File: src/rtl/generic_stream_tx.sv
// Burst-framed stream transmitter: a DEPTH-entry FIFO drained in BURST-beat bursts.
// A burst starts only on enable and always completes, stalling on an empty FIFO.
module generic_stream_tx #(
  parameter int unsigned WIDTH = 1,
  parameter int unsigned DEPTH = 4,
  parameter int unsigned BURST = 4
) (
  input  logic                   i_clk,
  input  logic                   i_rst_n,
  input  logic                   i_enable,
  input  logic                   i_push_valid,
  input  logic [WIDTH-1:0]       i_push_data,
  output logic                   o_push_ready,
  output logic                   o_tx_valid,
  output logic [WIDTH-1:0]       o_tx_data,
  output logic                   o_tx_last,
  input  logic                   i_tx_ready,
  output logic [$clog2(DEPTH):0] o_count,
  output logic                   o_busy
);

  localparam int unsigned AW = $clog2(DEPTH);
  localparam int unsigned CW = AW + 1;
  localparam int unsigned BW = (BURST > 1) ? $clog2(BURST) : 1;

  typedef enum logic {
    ST_IDLE  = 1'b0,
    ST_BURST = 1'b1
  } state_t;

  state_t           state_q;
  state_t           state_nxt;
  logic [WIDTH-1:0] mem [DEPTH];
  logic [AW-1:0]    wr_ptr_q;
  logic [AW-1:0]    wr_ptr_nxt;
  logic [AW-1:0]    rd_ptr_q;
  logic [AW-1:0]    rd_ptr_nxt;
  logic [CW-1:0]    count_nxt;
  logic [BW-1:0]    beat_q;
  logic [BW-1:0]    beat_nxt;
  logic             valid_nxt;
  logic             last_nxt;
  logic             ready_nxt;
  logic             busy_nxt;
  logic             do_push;
  logic             do_pop;

  // Handshakes use only registered flags, so ready/valid never depend on the peer.
  assign do_push   = i_push_valid & o_push_ready;
  assign do_pop    = o_tx_valid & i_tx_ready;
  assign o_tx_data = mem[rd_ptr_q];

  always_ff @(posedge i_clk) begin
    if (!i_rst_n) begin
      state_q <= ST_IDLE;
    end else begin
      state_q <= state_nxt;
    end
  end

  always_comb begin
    state_nxt  = state_q;
    beat_nxt   = beat_q;
    wr_ptr_nxt = do_push ? wr_ptr_q + AW'(1) : wr_ptr_q;
    rd_ptr_nxt = do_pop  ? rd_ptr_q + AW'(1) : rd_ptr_q;
    count_nxt  = o_count + CW'(do_push) - CW'(do_pop);

    case (state_q)
      ST_IDLE: begin
        if (i_enable && (o_count != '0)) begin
          state_nxt = ST_BURST;
        end
      end
      ST_BURST: begin
        if (do_pop) begin
          if (o_tx_last) begin
            beat_nxt = '0;
            if (!i_enable) begin
              state_nxt = ST_IDLE;
            end
          end else begin
            beat_nxt = beat_q + BW'(1);
          end
        end
      end
      default: state_nxt = ST_IDLE;
    endcase

    // Output flags are precomputed from next-state values and then registered.
    valid_nxt = (state_nxt == ST_BURST) && (count_nxt != '0);
    last_nxt  = valid_nxt && (beat_nxt == BW'(BURST - 1));
    ready_nxt = (count_nxt != CW'(DEPTH));
    busy_nxt  = (state_nxt == ST_BURST);
  end

  always_ff @(posedge i_clk) begin
    if (!i_rst_n) begin
      wr_ptr_q     <= '0;
      rd_ptr_q     <= '0;
      o_count      <= '0;
      beat_q       <= '0;
      o_tx_valid   <= 1'b0;
      o_tx_last    <= 1'b0;
      o_push_ready <= 1'b1;
      o_busy       <= 1'b0;
    end else begin
      wr_ptr_q     <= wr_ptr_nxt;
      rd_ptr_q     <= rd_ptr_nxt;
      o_count      <= count_nxt;
      beat_q       <= beat_nxt;
      o_tx_valid   <= valid_nxt;
      o_tx_last    <= last_nxt;
      o_push_ready <= ready_nxt;
      o_busy       <= busy_nxt;
    end
  end

  // Storage is deliberately left unreset; contents are meaningless until written.
  always_ff @(posedge i_clk) begin
    if (do_push) begin
      mem[wr_ptr_q] <= i_push_data;
    end
  end

endmodule

File: config.mk
export PLATFORM = asap7
export DESIGN_NAME = generic_stream_tx
export DESIGN_NICKNAME = d
export VERILOG_FILES = /design/src/rtl/generic_stream_tx.sv
export SDC_FILE = /design/constraint.sdc
export NUM_CORES = 1
export LEC_CHECK = 0
export BUFFER_PORTS_ARGS = -buffer_cell BUFx2_ASAP7_75t_R
export CELL_PAD_IN_SITES_DETAIL_PLACEMENT = 0
export CELL_PAD_IN_SITES_GLOBAL_PLACEMENT = 2
export CORE_MARGIN = 1
export CORE_UTILIZATION = 36
export CORNER = WC
export CTS_CLUSTER_SIZE = 8
export DETAILED_ROUTE_END_ITERATION = 16
export PLACE_DENSITY_LB_ADDON = 0.1
export SLEW_MARGIN = 40
export SYNTH_ARGS = -nofsm -noshare
export SYNTH_HDL_FRONTEND = slang
export SYNTH_SLANG_ARGS = --single-unit
File: constraint.sdc
# times in ps, capacitances in fF
create_clock -name i_clk -period 565 [get_ports i_clk]
set_input_delay 28.25 -clock i_clk [delete_from_list [all_inputs] [get_ports i_clk]]
set_output_delay 28.25 -clock i_clk [all_outputs]
set_load 2 [all_outputs]
File: asap7_excerpts/config.mk
# Excerpt of asap7/config.mk
# The design's config.mk overrides what is set with ?=.
export DONT_USE_CELLS          = *x1p*_ASAP7* *xp*_ASAP7*
export DONT_USE_CELLS          += SDF* ICG*
export IO_PLACER_H             ?= M4
export IO_PLACER_V             ?= M5
export MIN_ROUTING_LAYER       ?= M2
export MIN_CLK_ROUTING_LAYER   ?= M4
export MAX_ROUTING_LAYER       ?= M7
File: asap7_excerpts/tech.lef
# Excerpt of asap7/lef/asap7_tech_1x_201209.lef
LAYER M2
  TYPE ROUTING ;
  DIRECTION HORIZONTAL ;
  WIDTH 0.018 ;
  PITCH 0.045 0.036 ;
END M2
LAYER M3
  TYPE ROUTING ;
  DIRECTION VERTICAL ;
  PITCH 0.036 ;
  WIDTH 0.018 ;
END M3
LAYER M4
  TYPE ROUTING ;
  DIRECTION HORIZONTAL ;
  PITCH 0.048 ;
  WIDTH 0.024 ;
END M4
LAYER M5
  TYPE ROUTING ;
  DIRECTION VERTICAL ;
  PITCH 0.048 ;
  WIDTH 0.024 ;
END M5
LAYER M6
  TYPE ROUTING ;
  DIRECTION HORIZONTAL ;
  PITCH 0.064 ;
  WIDTH 0.032 ;
END M6
LAYER M7
  TYPE ROUTING ;
  DIRECTION VERTICAL ;
  PITCH 0.064 ;
  WIDTH 0.032 ;
  TYPE ROUTING ;
  DIRECTION VERTICAL ;
END M7
# Excerpt of asap7/lef/asap7sc7p5t_28_R_1x_220121a.lef
SITE asap7sc7p5t
  CLASS CORE ;
  SIZE 0.054 BY 0.270 ;
END asap7sc7p5t
File: asap7_excerpts/setRC.tcl
# Excerpt of asap7/setRC.tcl
# kohm/um and fF/um, for estimates until the routed wires are extracted.
set_layer_rc -layer M2 -resistance 4.62311E-02 -capacitance 1.84542E-01
set_layer_rc -layer M3 -resistance 3.63251E-02 -capacitance 1.53955E-01
set_layer_rc -layer M4 -resistance 2.03083E-02 -capacitance 1.89434E-01
set_layer_rc -layer M5 -resistance 1.93005E-02 -capacitance 1.71593E-01
set_layer_rc -layer M6 -resistance 1.18619E-02 -capacitance 1.76146E-01
set_layer_rc -layer M7 -resistance 1.25311E-02 -capacitance 1.47030E-01
set_wire_rc -signal -resistance 3.23151E-02 -capacitance 1.73323E-01
set_wire_rc -clock -resistance 5.13971E-02 -capacitance 1.44549E-01
File: asap7_excerpts/cells.lib
/* An excerpt, not the whole library; the values are those that the flow read. It holds, for a
   selection of cell families, the type with the most instances after synthesis of run 1. Some cells
   of the worst setup path after synthesis of run 1 are included. Delay tables are given for some
   arcs of that path. Where several tables fit an arc's edges, the slowest sets its delay; tables
   that set no delay on this path are left out. Units and nominal conditions, the same in each file,
   are given once. Everything else is left out. */
/* asap7/lib/NLDM/asap7sc7p5t_AO_RVT_SS_nldm_211120.lib.gz */
library (asap7sc7p5t_AO_RVT_SS_nldm_211120) {
  delay_model : table_lookup;
  capacitive_load_unit (1,ff);
  leakage_power_unit : "1pW";
  time_unit : "1ps";
  voltage_unit : "1V";
  nom_temperature : 100;
  nom_voltage : 0.63;
  operating_conditions (PVT_0P63V_100C) {
    process : 1;
    temperature : 100;
    voltage : 0.63;
  }
  cell (AO21x1_ASAP7_75t_R) {
    area : 0.08748;
    leakage_power () {
      value : 1595.57;
    }
    pin (Y) {
      direction : output;
      function : "(A1 * A2) + (B)";
    }
    pin (A1) {
      direction : input;
      capacitance : 0.514506;
    }
    pin (A2) {
      direction : input;
      capacitance : 0.528252;
    }
    pin (B) {
      direction : input;
      capacitance : 0.529141;
    }
  }
}
/* asap7/lib/NLDM/asap7sc7p5t_INVBUF_RVT_SS_nldm_220122.lib.gz */
library (asap7sc7p5t_INVBUF_RVT_SS_nldm_211120) {
  cell (INVx1_ASAP7_75t_R) {
    area : 0.04374;
    leakage_power () {
      value : 707.158;
    }
    pin (Y) {
      direction : output;
      function : "!A";
    }
    pin (A) {
      direction : input;
      capacitance : 0.578766;
    }
  }
}
/* asap7/lib/NLDM/asap7sc7p5t_SEQ_RVT_SS_nldm_220123.lib */
library (asap7sc7p5t_SEQ_RVT_SS_nldm_220123) {
  cell (DFFHQNx1_ASAP7_75t_R) {
    area : 0.2916;
    leakage_power () {
      value : 3148.24;
    }
    pin (QN) {
      direction : output;
      function : "IQN";
    }
    pin (CLK) {
      direction : input;
      capacitance : 0.446638;
    }
    pin (D) {
      direction : input;
      capacitance : 0.524726;
    }
    ff (IQN,IQNN) {
      clocked_on : "CLK";
      next_state : "!D";
    }
  }
}
/* asap7/lib/NLDM/asap7sc7p5t_SIMPLE_RVT_SS_nldm_211120.lib.gz */
library (asap7sc7p5t_SIMPLE_RVT_SS_nldm_211120) {
  lu_table_template (delay_template_7x7_x1) {
    variable_1 : input_net_transition;
    variable_2 : total_output_net_capacitance;
  }
  cell (AND2x2_ASAP7_75t_R) {
    area : 0.08748;
    leakage_power () {
      value : 2258.46;
    }
    pin (Y) {
      direction : output;
      function : "(A * B)";
    }
    pin (A) {
      direction : input;
      capacitance : 0.447496;
    }
    pin (B) {
      direction : input;
      capacitance : 0.490388;
    }
  }
  cell (OR2x2_ASAP7_75t_R) {
    area : 0.08748;
    pin (Y) {
      direction : output;
      function : "(A) + (B)";
      timing () {
        related_pin : "B";
        timing_sense : positive_unate;
        timing_type : combinational;
        cell_fall (delay_template_7x7_x1) {
          index_1 ("5, 10, 20, 40, 80, 160, 320");
          index_2 ("1.44, 2.88, 5.76, 11.52, 23.04, 46.08, 92.16");
          values ( \
            "34.7275, 39.9326, 48.5445, 63.5951, 92.0088, 148.013, 259.644", \
            "35.9717, 41.1937, 49.8034, 64.8681, 93.2879, 149.302, 260.933", \
            "38.7949, 44.0292, 52.6406, 67.7275, 96.1593, 152.161, 263.814", \
            "45.0362, 50.2291, 58.7949, 73.7992, 102.232, 158.231, 269.898", \
            "54.9314, 60.3567, 69.2034, 84.3822, 112.741, 168.696, 280.325", \
            "68.0099, 73.7412, 82.8681, 98.4139, 127.151, 182.829, 294.345", \
            "84.452, 90.7767, 100.509, 116.217, 145.016, 201.208, 313.146" \
          );
        }
      }
    }
    pin (A) {
      direction : input;
      capacitance : 0.473034;
    }
    pin (B) {
      direction : input;
      capacitance : 0.486821;
    }
  }
  cell (XNOR2x1_ASAP7_75t_R) {
    area : 0.17496;
    pin (Y) {
      direction : output;
      function : "(A * B) + (!A * !B)";
      timing () {
        related_pin : "B";
        timing_sense : positive_unate;
        timing_type : combinational;
        when : "A";
        cell_rise (delay_template_7x7_x1) {
          index_1 ("5, 10, 20, 40, 80, 160, 320");
          index_2 ("0.72, 1.44, 2.88, 5.76, 11.52, 23.04, 46.08");
          values ( \
            "27.8404, 31.0826, 36.6567, 46.559, 65.3336, 102.284, 175.972", \
            "29.1746, 32.4205, 38.011, 47.9249, 66.7036, 103.682, 177.37", \
            "31.7014, 34.9456, 40.5336, 50.4616, 69.2539, 106.236, 179.924", \
            "36.5161, 39.725, 45.3417, 55.3445, 74.032, 111.18, 184.709", \
            "44.2024, 47.5741, 53.3591, 63.5841, 82.5014, 119.483, 193.185", \
            "55.515, 59.0825, 65.1423, 75.5109, 94.629, 131.97, 205.54", \
            "71.4965, 75.5286, 82.0283, 92.8316, 112.211, 149.469, 223.86" \
          );
        }
      }
    }
    pin (A) {
      direction : input;
      capacitance : 1.3931;
    }
    pin (B) {
      direction : input;
      capacitance : 1.40192;
    }
  }
}
After elaboration in Yosys (flattened, before gate mapping)

Memory sizes are Yosys's and may differ from the RTL's. A register that Yosys moved wholly into a read port is not among the register bits.
Cells that the tools add are included.

Memory bits (read-only): 0
Bits of input ports: 6
Latch bits: 0
Word-level logic and storage cells: 36
Memories: 1
Output and inout bits: 8
Memory bits (writable): 4
Flip-flop bits (word level): 13

Magnitude comparators: 0
Equality and inequality tests: 2
Multiplexer cells: 12
Div/mod/pow operators: 0
Add/subtract/negate cells: 5
Bitwise logic cells: 3
Reductions and logical operators: 5
Shift-type cells: 0
Multipliers: 0

Memory list:

| name | words | width | read ports | clocked after memory_dff | write ports | line | source |
|---|---|---|---|---|---|---|---|
| mem  | 4     | 1     | 1          | 1                        | 1           | 33   | `logic [WIDTH-1:0] mem [DEPTH];` |

Operators with widths:

| cell                                          | number |
|---|---|
| 2-to-1 mux 2 bit                              | 5 |
| adder 2 x 1 -> 2 bit (second input constant)  | 3 |
| 2-to-1 mux 1 bit                              | 6 |
| nonzero test 3 bit                            | 2 |
| adder 3 x 1 -> 3 bit                          | 1 |
| logical AND 1 bit                             | 3 |
| inequality test 3 bit (second input constant) | 1 |
| subtractor 3 x 1 -> 3 bit                     | 1 |
| bitwise AND 1 bit                             | 2 |
| == test 2 bit (second input constant)         | 1 |
| case mux 1 bit (2 select lines)               | 1 |
| inverter 1 bit                                | 1 |

Longest topological paths before layout

Gate-level depths: netlist of run 1.

Word-level depth: 6
Mapped depth: 10
Gate-level depth less buffers: 9

Worst setup path before layout of run 1

Ideal clock, no wire load.

Kind: register -> register
From: reg o_tx_valid
To: reg o_tx_last
Library setup time: 7.9 ps
Stages on the path, launching flop included: 11
Path slack: 72.8 ps
Arrival time: 484.3 ps
Data required time: 557.1 ps
Clock period less this slack: 492.2 ps
Cells stage by stage: DFFHQNx1 -> INVx4 -> NAND2x2 -> XNOR2x1 -> NOR2x1 -> FAx1 -> XNOR2x1 -> XNOR2x2 -> OR2x2 -> OA211x2 -> BUFx6f

Cells in the longest elaborated chain, start to end: 5

RTL lines:

| what                                                      | line   | source |
|---|---|---|
| from (decl)                                               | 14     | `output logic o_tx_valid,` |
| from (signal assigned)                                    | 111    | `o_tx_valid <= valid_nxt;` |
| bitwise AND 1 bit (*)                                     | 50     | `assign do_pop = o_tx_valid & i_tx_ready;` |
| subtractor 3 x 1 -> 3 bit, or another cell as far along   | 66     | `count_nxt = o_count + CW'(do_push) - CW'(do_pop);` |
| nonzero test 3 bit, or another cell as far along          | 90     | `valid_nxt = (state_nxt == ST_BURST) && (count_nxt != '0);` |
| logical AND 1 bit / == test 2 bit (equally long branches) | 90, 91 |  |
| logical AND 1 bit (*)                                     | 91     | `last_nxt = valid_nxt && (beat_nxt == BW'(BURST - 1));` |
| to (signal assigned)                                      | 112    | `o_tx_last <= last_nxt;` |
| to (decl)                                                 | 16     | `output logic o_tx_last,` |

Every way passes the cells marked *; elsewhere a longest branch is shown, timed or not.
A chain may end at the register's enable or synchronous reset.

Final worst setup path of run 1

Ends and elaborated chain as after synthesis.

Use of the excerpt's cells after synthesis of run 1

Instances and area:

| cell             | number | total area (um2) |
|---|---|---|
| DFFHQNx1         | 19     | 5.540 |
| INVx1            | 14     | 0.612 |
| AND2x2           | 8      | 0.700 |
| AO21x1           | 6      | 0.525 |
| XNOR2x1          | 2      | 0.350 |
| OR2x2            | 2      | 0.175 |
| other types (23) | 45     | 4.841 |
| total            | 96     | 12.743 |

Worst setup path after synthesis of run 1, arc by arc

Ideal clock, no wire load.

Kind: register -> register
Launch clock arrival: 0.0 ps

Arcs:

| cell     | pins      | transitions  | slew at the input (ps) | load capacitance (fF) | arc delay (ps) |
|---|---|---|---|---|---|
| DFFHQNx1 | CLK -> QN | rise -> rise | 0.0                    | 4.09                  | 96.1 |
| INVx4    | A -> Y    | rise -> fall | 74.9                   | 4.21                  | 26.0 |
| NAND2x2  | A -> Y    | fall -> rise | 27.7                   | 4.04                  | 31.6 |
| XNOR2x1  | A -> Y    | rise -> rise | 41.3                   | 1.81                  | 43.3 |
| NOR2x1   | B -> Y    | rise -> fall | 39.6                   | 1.40                  | 25.4 |
| FAx1     | CI -> CON | fall -> rise | 29.4                   | 1.40                  | 43.8 |
| XNOR2x1  | B -> Y    | rise -> rise | 77.6                   | 0.86                  | 44.4 |
| XNOR2x2  | B -> Y    | rise -> fall | 33.9                   | 1.41                  | 59.6 |
| OR2x2    | B -> Y    | fall -> fall | 19.6                   | 1.02                  | 37.2 |
| OA211x2  | A2 -> Y   | fall -> fall | 15.6                   | 1.12                  | 50.0 |
| BUFx6f   | A -> Y    | fall -> fall | 22.9                   | 0.52                  | 27.0 |

Arrival time: 484.3 ps
Data required time: 557.1 ps
Path slack: 72.8 ps

==> results of run 1 <==
metrics by stage:
| step | hold WS [ps] | setup WS, ps | util (%) | cells |
|---|---|---|---|---|
| CTS | 2.911 | 89.43 | 45.13 | 154 |
| global placement | 74.09 | 97.05 | 44.04 | 149 |
| finish | 3.376 | 92.18 | 45.13 | 154 |
| global route | 1.229 | 75.71 | 45.13 | 154 |
| floorplan | 34.53 | 72.77 | - | 96 |
| detailed placement | 75.93 | 90.49 | 44.04 | 149 |
cell families (layout without fill, tap and decap cells):
| logic type | after synthesis | after routing |
|---|---|---|
| compound gates | 16 | 16 |
| xor+xnor | 5 | 5 |
| fa+ha+maj | 1 | 1 |
| buf+inv | 20 | 36 |
| flops | 19 | 19 |
| simple gates | 35 | 35 |
layer usage:
layer  share of wire (%)  routed length, um  up-vias
M1                     -                  -      336
M3                    42                 81       24
M7                     0                  0        -
M2                    47                 90      411
M6                     0                  0        0
M5                   4.1                  8        0
M4                   7.3                 14        9
Yosys cell counts:
| master | count | area share [%] |
|---|---|---|
| XNOR2x2 | 2 | 2.5 |
| AND3x1 | 6 | 4.1 |
| OR5x1 | 1 | 0.92 |
| BUFx2 | 1 | 0.57 |
| INVx2 | 1 | 0.46 |
| OR4x1 | 1 | 0.80 |
| AND4x1 | 1 | 0.80 |
| AND2x2 | 8 | 5.5 |
| NOR2x1 | 3 | 2.1 |
| OAI21x1 | 2 | 1.8 |
| BUFx6f | 1 | 1.1 |
| DFFHQNx1 | 19 | 43 |
| INVx4 | 2 | 1.4 |
| AND5x1 | 1 | 0.92 |
| OR3x1 | 5 | 3.4 |
| FAx1 | 1 | 1.6 |
| NAND2x2 | 1 | 1.1 |
| INVx1 | 14 | 4.8 |
| OA21x2 | 3 | 2.4 |
| AO22x1 | 1 | 1.0 |
| OR2x2 | 2 | 1.4 |
| XOR2x2 | 1 | 1.3 |
| AO21x1 | 6 | 4.1 |
| OA211x2 | 2 | 1.8 |
| OA31x2 | 1 | 1.7 |
| INVx3 | 1 | 0.57 |
| NAND2x1 | 6 | 4.1 |
| AOI211x1 | 1 | 1.4 |
| XNOR2x1 | 2 | 2.7 |
worst max-delay path by stage:
stage               start         to  slack, ps  depth (start not counted)
2_1_floorplan  o_tx_valid  o_tx_last         73                         10
3_3_place_gp   o_tx_valid  o_tx_last         97                          9
3_5_place_dp   o_tx_valid  o_tx_last         90                          9
4_1_cts        o_tx_valid  o_tx_last         89                          9
5_1_grt        o_tx_valid  o_tx_last         76                          9
6_report       o_tx_valid  o_tx_last         92                          9
area by class of cell:
cell class	count	area, um^2	area share (%)
multi-input cells	57	6.065	40.27
flip-flops and latches	19	5.540	36.79
well taps	42	1.225	8.132
repair buffers	14	1.021	6.776
inverters	18	0.9185	6.099
clock buffers	4	0.2916	1.936
power breakdown:
| part | switching (mW) | leakage, nW | internal (mW) | total [mW] |
|---|---|---|---|---|
| logic | 0.0280 | 114 | 0.0325 | 0.0606 |
| registers | 0.00946 | 53.1 | 0.0492 | 0.0587 |
| clock network | 0.00952 | 3.77 | 0.00562 | 0.0151 |
critical path, cell delays in order (launching register included):
cell and delay (ps):
DFFHQNx1 115, INVx4 24, NAND2x2 32, XNOR2x1 44
NOR2x1 26, FAx1 45, XNOR2x1 45, XNOR2x2 60
OR2x2 38, OA211x2 48
what timing repair did:
item	in CTS	in global routing
hold buffers	1	0
endpoints found under the hold margin	2	0
setup buffers	0	0
==> flow_summary.json, run 1 <==
{
  "ys_seq_area_share_pct": 43.48,
  "synth_xor_area_share_pct": 6.522,
  "port_buffers": 13,
  "drt_iter0_drc": 24,
  "synth-simple-area-share_pct": 25.17,
  "cts_buffers": 3,
  "hold_violations": 0,
  "synth_comb_area_leader": "simple AND/OR/NAND/NOR gates",
  "die_w_um": 7.949,
  "clock_skew_ps": 5.126,
  "grt_overflow": 0,
  "drv_slew": 0,
  "cts_tree": "built",
  "grt.total_usage_pct": 4.313,
  "design_area_um2": 15.06,
  "leakagePower_nw": 170.5,
  "path_class": "flip-flop to flip-flop",
  "worst_pin_slew_ps": 91.54,
  "hp-class": "input port to flip-flop",
  "fin_nets": 120,
  "grt_max_degree": 12,
  "max_freq_ghz": 2.115,
  "r2r_cells": 9,
  "post_cts_resized": 0,
  "htree_levels": 1,
  "fin_crit_ps": 472.8,
  "synth-seq-cells": 19,
  "clk_latency_ps": 67,
  "cap_viol_max_count": 0,
  "worstPathRequired_ps": 637,
  "drive_gt1_share_pct": 37.50,
  "first_pass_iters": 2,
  "clkTransAtPathRegs_ps": 51,
  "arrival_ps": 545,
  "layout_commonest_cell": "DFFHQNx1",
  "routed_wirelength_um": 193,
  "powerDensity_nw_per_um2": 8925,
  "grt_pass1_vias": 769,
  "rows": 21,
  "final_cell_mix": "DFFHQNx1 (19), BUFx2 (18), INVx1 (14)",
  "hold_depth": 2,
  "synthCells": 96,
  "worstReg2RegEnd": "o_tx_last",
  "grt_use_m2_pct": 10.15,
  "start_kind": "flip-flop",
  "busiest_layer": "M2",
  "rsz0062_at_grt": "no",
  "clockRootBuffer": "BUFx2",
  "synth_warnings": 1,
  "gr-usage-m3_pct": 7.353,
  "syn_area_um2": 12.74,
  "vias": 780,
  "route.detailed.drc": 0,
  "syn_avg_cell_area_um2": 0.1327,
  "post_drt_wl_per_cell_um": 1.253,
  "setup_viol": 0,
  "dp_hpwl_um": 158.3,
  "synth-compound-area-share_pct": 14.30,
  "pin_count": 14,
  "gp_congestion": 0.4744,
  "cts_buffer_depth": 2,
  "p_total_mw": 0.1344,
  "setup_tns_ps": 0,
  "ir_worst_vdd_v": 0.004044,
  "holdPathEnd": "wr_ptr_q[0]",
  "hold_start": "i_rst_n",
  "synthAdderAreaFrac_pct": 1.602,
  "synth.distinct_cells": 29,
  "ant_nets": 0,
  "grt_use_m4_pct": 1.708,
  "end_kind": "flip-flop",
  "cts.sinks": 19,
  "via_per_inst": 5.065,
  "fin_crit_sh_pct": 83.69,
  "start_util_pct": 38.18,
  "placed_cell_area_um2": 14.70,
  "area_growth_pct": 18.19,
  "relSlewSlack_pct": 71.39,
  "die_y_um": 7.949,
  "status": "finished, final reports clean",
  "syn_nets": 103,
  "grt_pass1_wl_um": 321,
  "nFillCells": 195,
  "die-area_um2": 63.19,
  "cp_max_fo": 5,
  "diodes": 0,
  "r2r_slack_ps": 92,
  "core_area_um2": 33.37,
  "reg2reg_from": "o_tx_valid"
}
Power figures use the tool's default switching activity.
==> inputs of run 2 (changes only) <==
- CORE_UTILIZATION: 36 -> 33
- clock period: 565 -> 415 ps (I/O delays scaled with it)
==> run 2 against run 1 <==
  * The flow now finishes with violations (setup timing)
  * Critical path depth did not move
  * Critical endpoint unchanged
  * Utilization fell by 0.75 points
  * Sequential cell count did not move
  * Global-route usage fell by 0.28 points
  * Via count rose by 5.0%
  * Clock-buffer cell count did not move
  * Hold slack improved by 5.2 ps
  * Die area rose by 6.8%
  * Clock power rose by 77%
  * Power rose by 50%
  * Critical path type unchanged
  * Largest power group unchanged
  * Sequential share of layout area fell by 2.6 points
==> flow_summary.json, run 2 (synthesized netlist as in run 1, its figures left out) <==
{
  "port_buffers": 13,
  "nFillCells": 214,
  "fin_crit_ps": 441.0,
  "worst_pin_slew_ps": 84.77,
  "design_area_um2": 16.23,
  "die_w_um": 8.214,
  "p_total_mw": 0.2023,
  "fin_nets": 133,
  "rsz0062_at_grt": "yes",
  "grt_max_degree": 12,
  "drv_slew": 0,
  "clkTransAtPathRegs_ps": 54,
  "placed_cell_area_um2": 15.41,
  "first_pass_iters": 2,
  "stdcell_count": 169,
  "ant_nets": 0,
  "cap_viol_max_count": 0,
  "drt_iter0_drc": 14,
  "path_class": "flip-flop to flip-flop",
  "grt_overflow": 0,
  "cts_buffers": 3,
  "clk_latency_ps": 69,
  "regArea_um2": 5.540,
  "cts.sinks": 19,
  "grt.total_usage_pct": 4.037,
  "clock_skew_ps": 7.647,
  "worstPathRequired_ps": 489,
  "die-area_um2": 67.47,
  "relSlewSlack_pct": 73.51,
  "violations": "setup timing",
  "powerDensity_nw_per_um2": 12470,
  "max_freq_ghz": 2.268,
  "arrival_ps": 515,
  "vias": 819,
  "multi_input_area_um2": 6.065,
  "final_cell_mix": "BUFx2 (29), DFFHQNx1 (19), INVx1 (13)",
  "setup_slack_ps": -25.98,
  "hp-class": "input port to flip-flop",
  "drive_gt1_share_pct": 44.80,
  "grt_pass1_vias": 810,
  "htree_levels": 1,
  "pin_count": 14,
  "dp_hpwl_um": 158,
  "start_kind": "flip-flop",
  "area_growth_pct": 27.34,
  "start_util_pct": 34.85,
  "grt_pass1_wl_um": 339,
  "setup_viol": 3,
  "routed_wirelength_um": 198,
  "cts_tree": "built",
  "via_per_inst": 4.846,
  "ir_worst_vdd_v": 0.002580,
  "dp_cells": 160,
  "hold_violations": 0,
  "diodes": 0,
  "leakagePower_nw": 191.2,
  "end_kind": "flip-flop",
  "fin_crit_sh_pct": 106.3,
  "gp_congestion": 0.4880,
  "rows": 22,
  "route.detailed.drc": 0,
  "post_drt_wl_per_cell_um": 1.172,
  "cts_buffer_depth": 2,
  "clockRootBuffer": "BUFx2",
  "cp_max_fo": 3,
  "status": "complete, but fails checks",
  "layout_commonest_cell": "BUFx2",
  "die_y_um": 8.214,
  "core_area_um2": 36.57
}
[run 2: stage by stage]
step	TNS, ps	hold WS [ps]	util [%]	setup WS (ps)
floorplan	-144.0	27.03	-	-77.09
global placement	-37.28	67.07	42.15	-20.81
global route	-106.9	5.747	44.38	-38.64
detailed placement	-44.07	68.45	42.15	-23.63
finish	-52.33	8.570	44.38	-25.98
CTS	-48.77	6.977	43.98	-24.45
[run 2: timing repair]
item | 4_1_cts | 5_1_grt
endpoints found under the setup margin | 4 | 4
hold buffers | 3 | 0
setup buffers | 0 | 2
pin swaps | 1 | 1
hold endpoints to repair | 7 | 0
gates resized for setup | 2 | 0
[run 2: layout make-up]
cell class	count	area share, %
tap	44	7.907
timing repair buffer	27	12.22
clock buffer	4	2.606
multi-input combinational	57	37.38
sequential	19	34.14
inverter	18	5.750
[run 2: final timing paths]
check	from	endpoint	slack [ps]	cells past startpoint
worst max-delay path	o_tx_valid	o_tx_last	-26	9
worst min-delay path	i_push_data	mem[2]	9	3
worst max register to register	o_tx_valid	o_tx_last	-26	9
worst min register to register	mem[0]	mem[0]	98	2
[run 2: layer usage]
metal	share of wire, %	wire, um	GRT usage [%]
M7	0	0	0
M6	0	0	0
M5	3.5	7	1.418
M4	7.1	14	2.518
M3	42	84	6.625
M2	47	93	9.495
[run 2: power breakdown]
group | internal, mW | switching [mW]
Clock | 0.0137 | 0.0131
Combinational | 0.0543 | 0.0422
Sequential | 0.0670 | 0.0118
[run 2: critical path, cell delays in order (launching register included)]
cell and delay [ps]:
DFFHQNx1 104, INVx4 19, NAND2x2 24, XNOR2x1 39, NOR2x1 25, FAx1 45, XNOR2x1 45, XNOR2x2 61
OR2x2 38, OA211x2 48
==> inputs of run 3 (changes only) <==
- CORE_UTILIZATION: 33 -> 39
- MAX_ROUTING_LAYER: default -> M5
- clock period: 415 -> 560 ps (I/O delays scaled with it)
==> run 3 against run 2 <==
  * The run now ends clean
  * Fmax decreased by 8.1%
  * Via count decreased by 3.4%
  * Combinational power decreased by 37%
  * Sequential cell count unchanged
  * First-iteration DRC count decreased by 36%
  * Clock skew decreased by 1.2 ps
  * Non-clock buffer count decreased by 12
  * Critical path depth unchanged
  * Utilization increased by 5.3 points
  * Power decreased by 31%
  * Sequential share of layout area increased by 2.3 points
  * Critical path type unchanged
  * Largest cell class unchanged
==> flow_summary.json, run 3 (synthesized netlist as in run 1, its figures left out) <==
{
  "status": "finished, final reports clean",
  "start_kind": "flip-flop",
  "clockRootBuffer": "BUFx2",
  "first_pass_iters": 2,
  "final_cell_mix": "DFFHQNx1 (19), BUFx2 (18), INVx1 (14)",
  "leakagePower_nw": 174.7,
  "hold_depth": 3,
  "hold_violations": 0,
  "area_growth_pct": 19.34,
  "cts_tree": "built",
  "worstPathRequired_ps": 626,
  "start_util_pct": 41.62,
  "core_area_um2": 30.62,
  "rows": 20,
  "clockPowerShare_pct": 14.2,
  "drv_slew": 0,
  "max_freq_ghz": 2.085,
  "via_per_inst": 5.170,
  "grt.total_usage_pct": 5.641,
  "relSlewSlack_pct": 71.68,
  "ir_worst_vdd_v": 0.004175,
  "setup_viol": 0,
  "final_core_utilization_pct": 49.67,
  "end_kind": "flip-flop",
  "power_frac_seq_pct": 42.2,
  "arrival_ps": 546,
  "cp_max_fo": 5,
  "die_w_um": 7.716,
  "m2Wirelength_um": 86,
  "clock_skew_ps": 6.429,
  "post_drt_wl_per_cell_um": 1.229,
  "ant_nets": 0,
  "cts_buffers": 3,
  "r2r_cells": 9,
  "worst_pin_slew_ps": 90.64,
  "hp-class": "input port to flip-flop",
  "setup_tns_ps": 0,
  "p_sw_mw": 0.04761,
  "path_class": "flip-flop to flip-flop",
  "die_y_um": 7.716,
  "p_int_mw": 0.09264,
  "wl_m3_um": 80,
  "p_total_mw": 0.1404,
  "grt_max_degree": 12,
  "port_buffers": 13,
  "design_area_um2": 15.21,
  "dp_hpwl_um": 147.6,
  "grt_overflow": 0,
  "rsz0062_at_grt": "no",
  "fin_crit_sh_pct": 85.65,
  "switching_share_pct": 33.91,
  "fin_crit_ps": 479.7,
  "cts.sinks": 19,
  "clk_latency_ps": 68,
  "route.detailed.drc": 0,
  "drive_gt1_share_pct": 38.05,
  "grt_pass1_vias": 797,
  "regArea_um2": 5.540,
  "cap_viol_max_count": 0,
  "post_cts_resized": 0,
  "routed_wirelength_um": 188,
  "diodes": 0,
  "pin_count": 14,
  "die-area_um2": 59.54,
  "cts_buffer_depth": 2,
  "fin_worst_hold_slack_ps": 9.212,
  "gp_congestion": 0.5106,
  "fin_nets": 121,
  "nFillCells": 170,
  "placed_cell_area_um2": 14.64,
  "vias": 791,
  "multi_input_area_um2": 6.065,
  "pwr-share-comb_pct": 43.6,
  "route.m4.wl_um": 16,
  "drt_iter0_drc": 9,
  "post-cts-setup-buffers": 0,
  "layout_commonest_cell": "DFFHQNx1",
  "clkTransAtPathRegs_ps": 53,
  "powerDensity_nw_per_um2": 9235,
  "grt_pass1_wl_um": 326,
  "htree_levels": 1
}
-- run 3: final cells by class --
| type | instances | share of cell area (%) |
|---|---|---|
| Multi-Input combinational cell | 57 | 39.89 |
| Timing Repair Buffer | 15 | 7.191 |
| Clock buffer | 4 | 2.780 |
| Tap cell | 40 | 7.670 |
| Sequential cell | 19 | 36.43 |
| Inverter | 18 | 6.040 |
-- run 3: worst max-delay path, stage by stage, from the launching register on --
cell and delay [ps]:
DFFHQNx1 116, INVx4 23, NAND2x2 32, XNOR2x1 45, NOR2x1 26, FAx1 44, XNOR2x1 45, XNOR2x2 61
OR2x2 38, OA211x2 48
-- run 3: power by group through the flow --
stage	registers [mW]	clock network [mW]	logic, mW
3_5_place_dp	0.0609	0	0.0614
6_report	0.0592	0.0200	0.0612
3_3_place_gp	0.0607	0	0.0614
2_1_floorplan	0.0597	0	0.0513
5_1_grt	0.0601	0.0213	0.0647
4_1_cts	0.0593	0.0204	0.0618
-- run 3: what timing repair did --
action,in CTS,in global routing
endpoints found under the setup margin,0,0
hold buffers,2,0
endpoints found under the hold margin,4,0
-- run 3: worst paths after layout --
kind | startpoint | to | slack (ps)
min | i_push_valid | wr_ptr_q[0] | 9
max | o_tx_valid | o_tx_last | 80
min reg2reg | mem[0] | mem[0] | 97
max reg2reg | o_tx_valid | o_tx_last | 80
-- run 3: per-stage QoR --
stage	setup WS [ps]	instances
CTS	78.06	153
global route	62.62	153
floorplan	67.77	96
global placement	92.21	147
detailed placement	88.67	147
finish	80.33	153
-- run 3: metal layers --
| metal | vias up | share of wire [%] | track usage (%) |
|---|---|---|---|
| M7 | - | 0 | - |
| M6 | 0 | 0 | - |
| M5 | 0 | 2.1 | 1.001 |
| M4 | 6 | 8.5 | 2.242 |
| M3 | 31 | 43 | 7.614 |
| M2 | 416 | 46 | 10.50 |
| M1 | 338 | - | - |
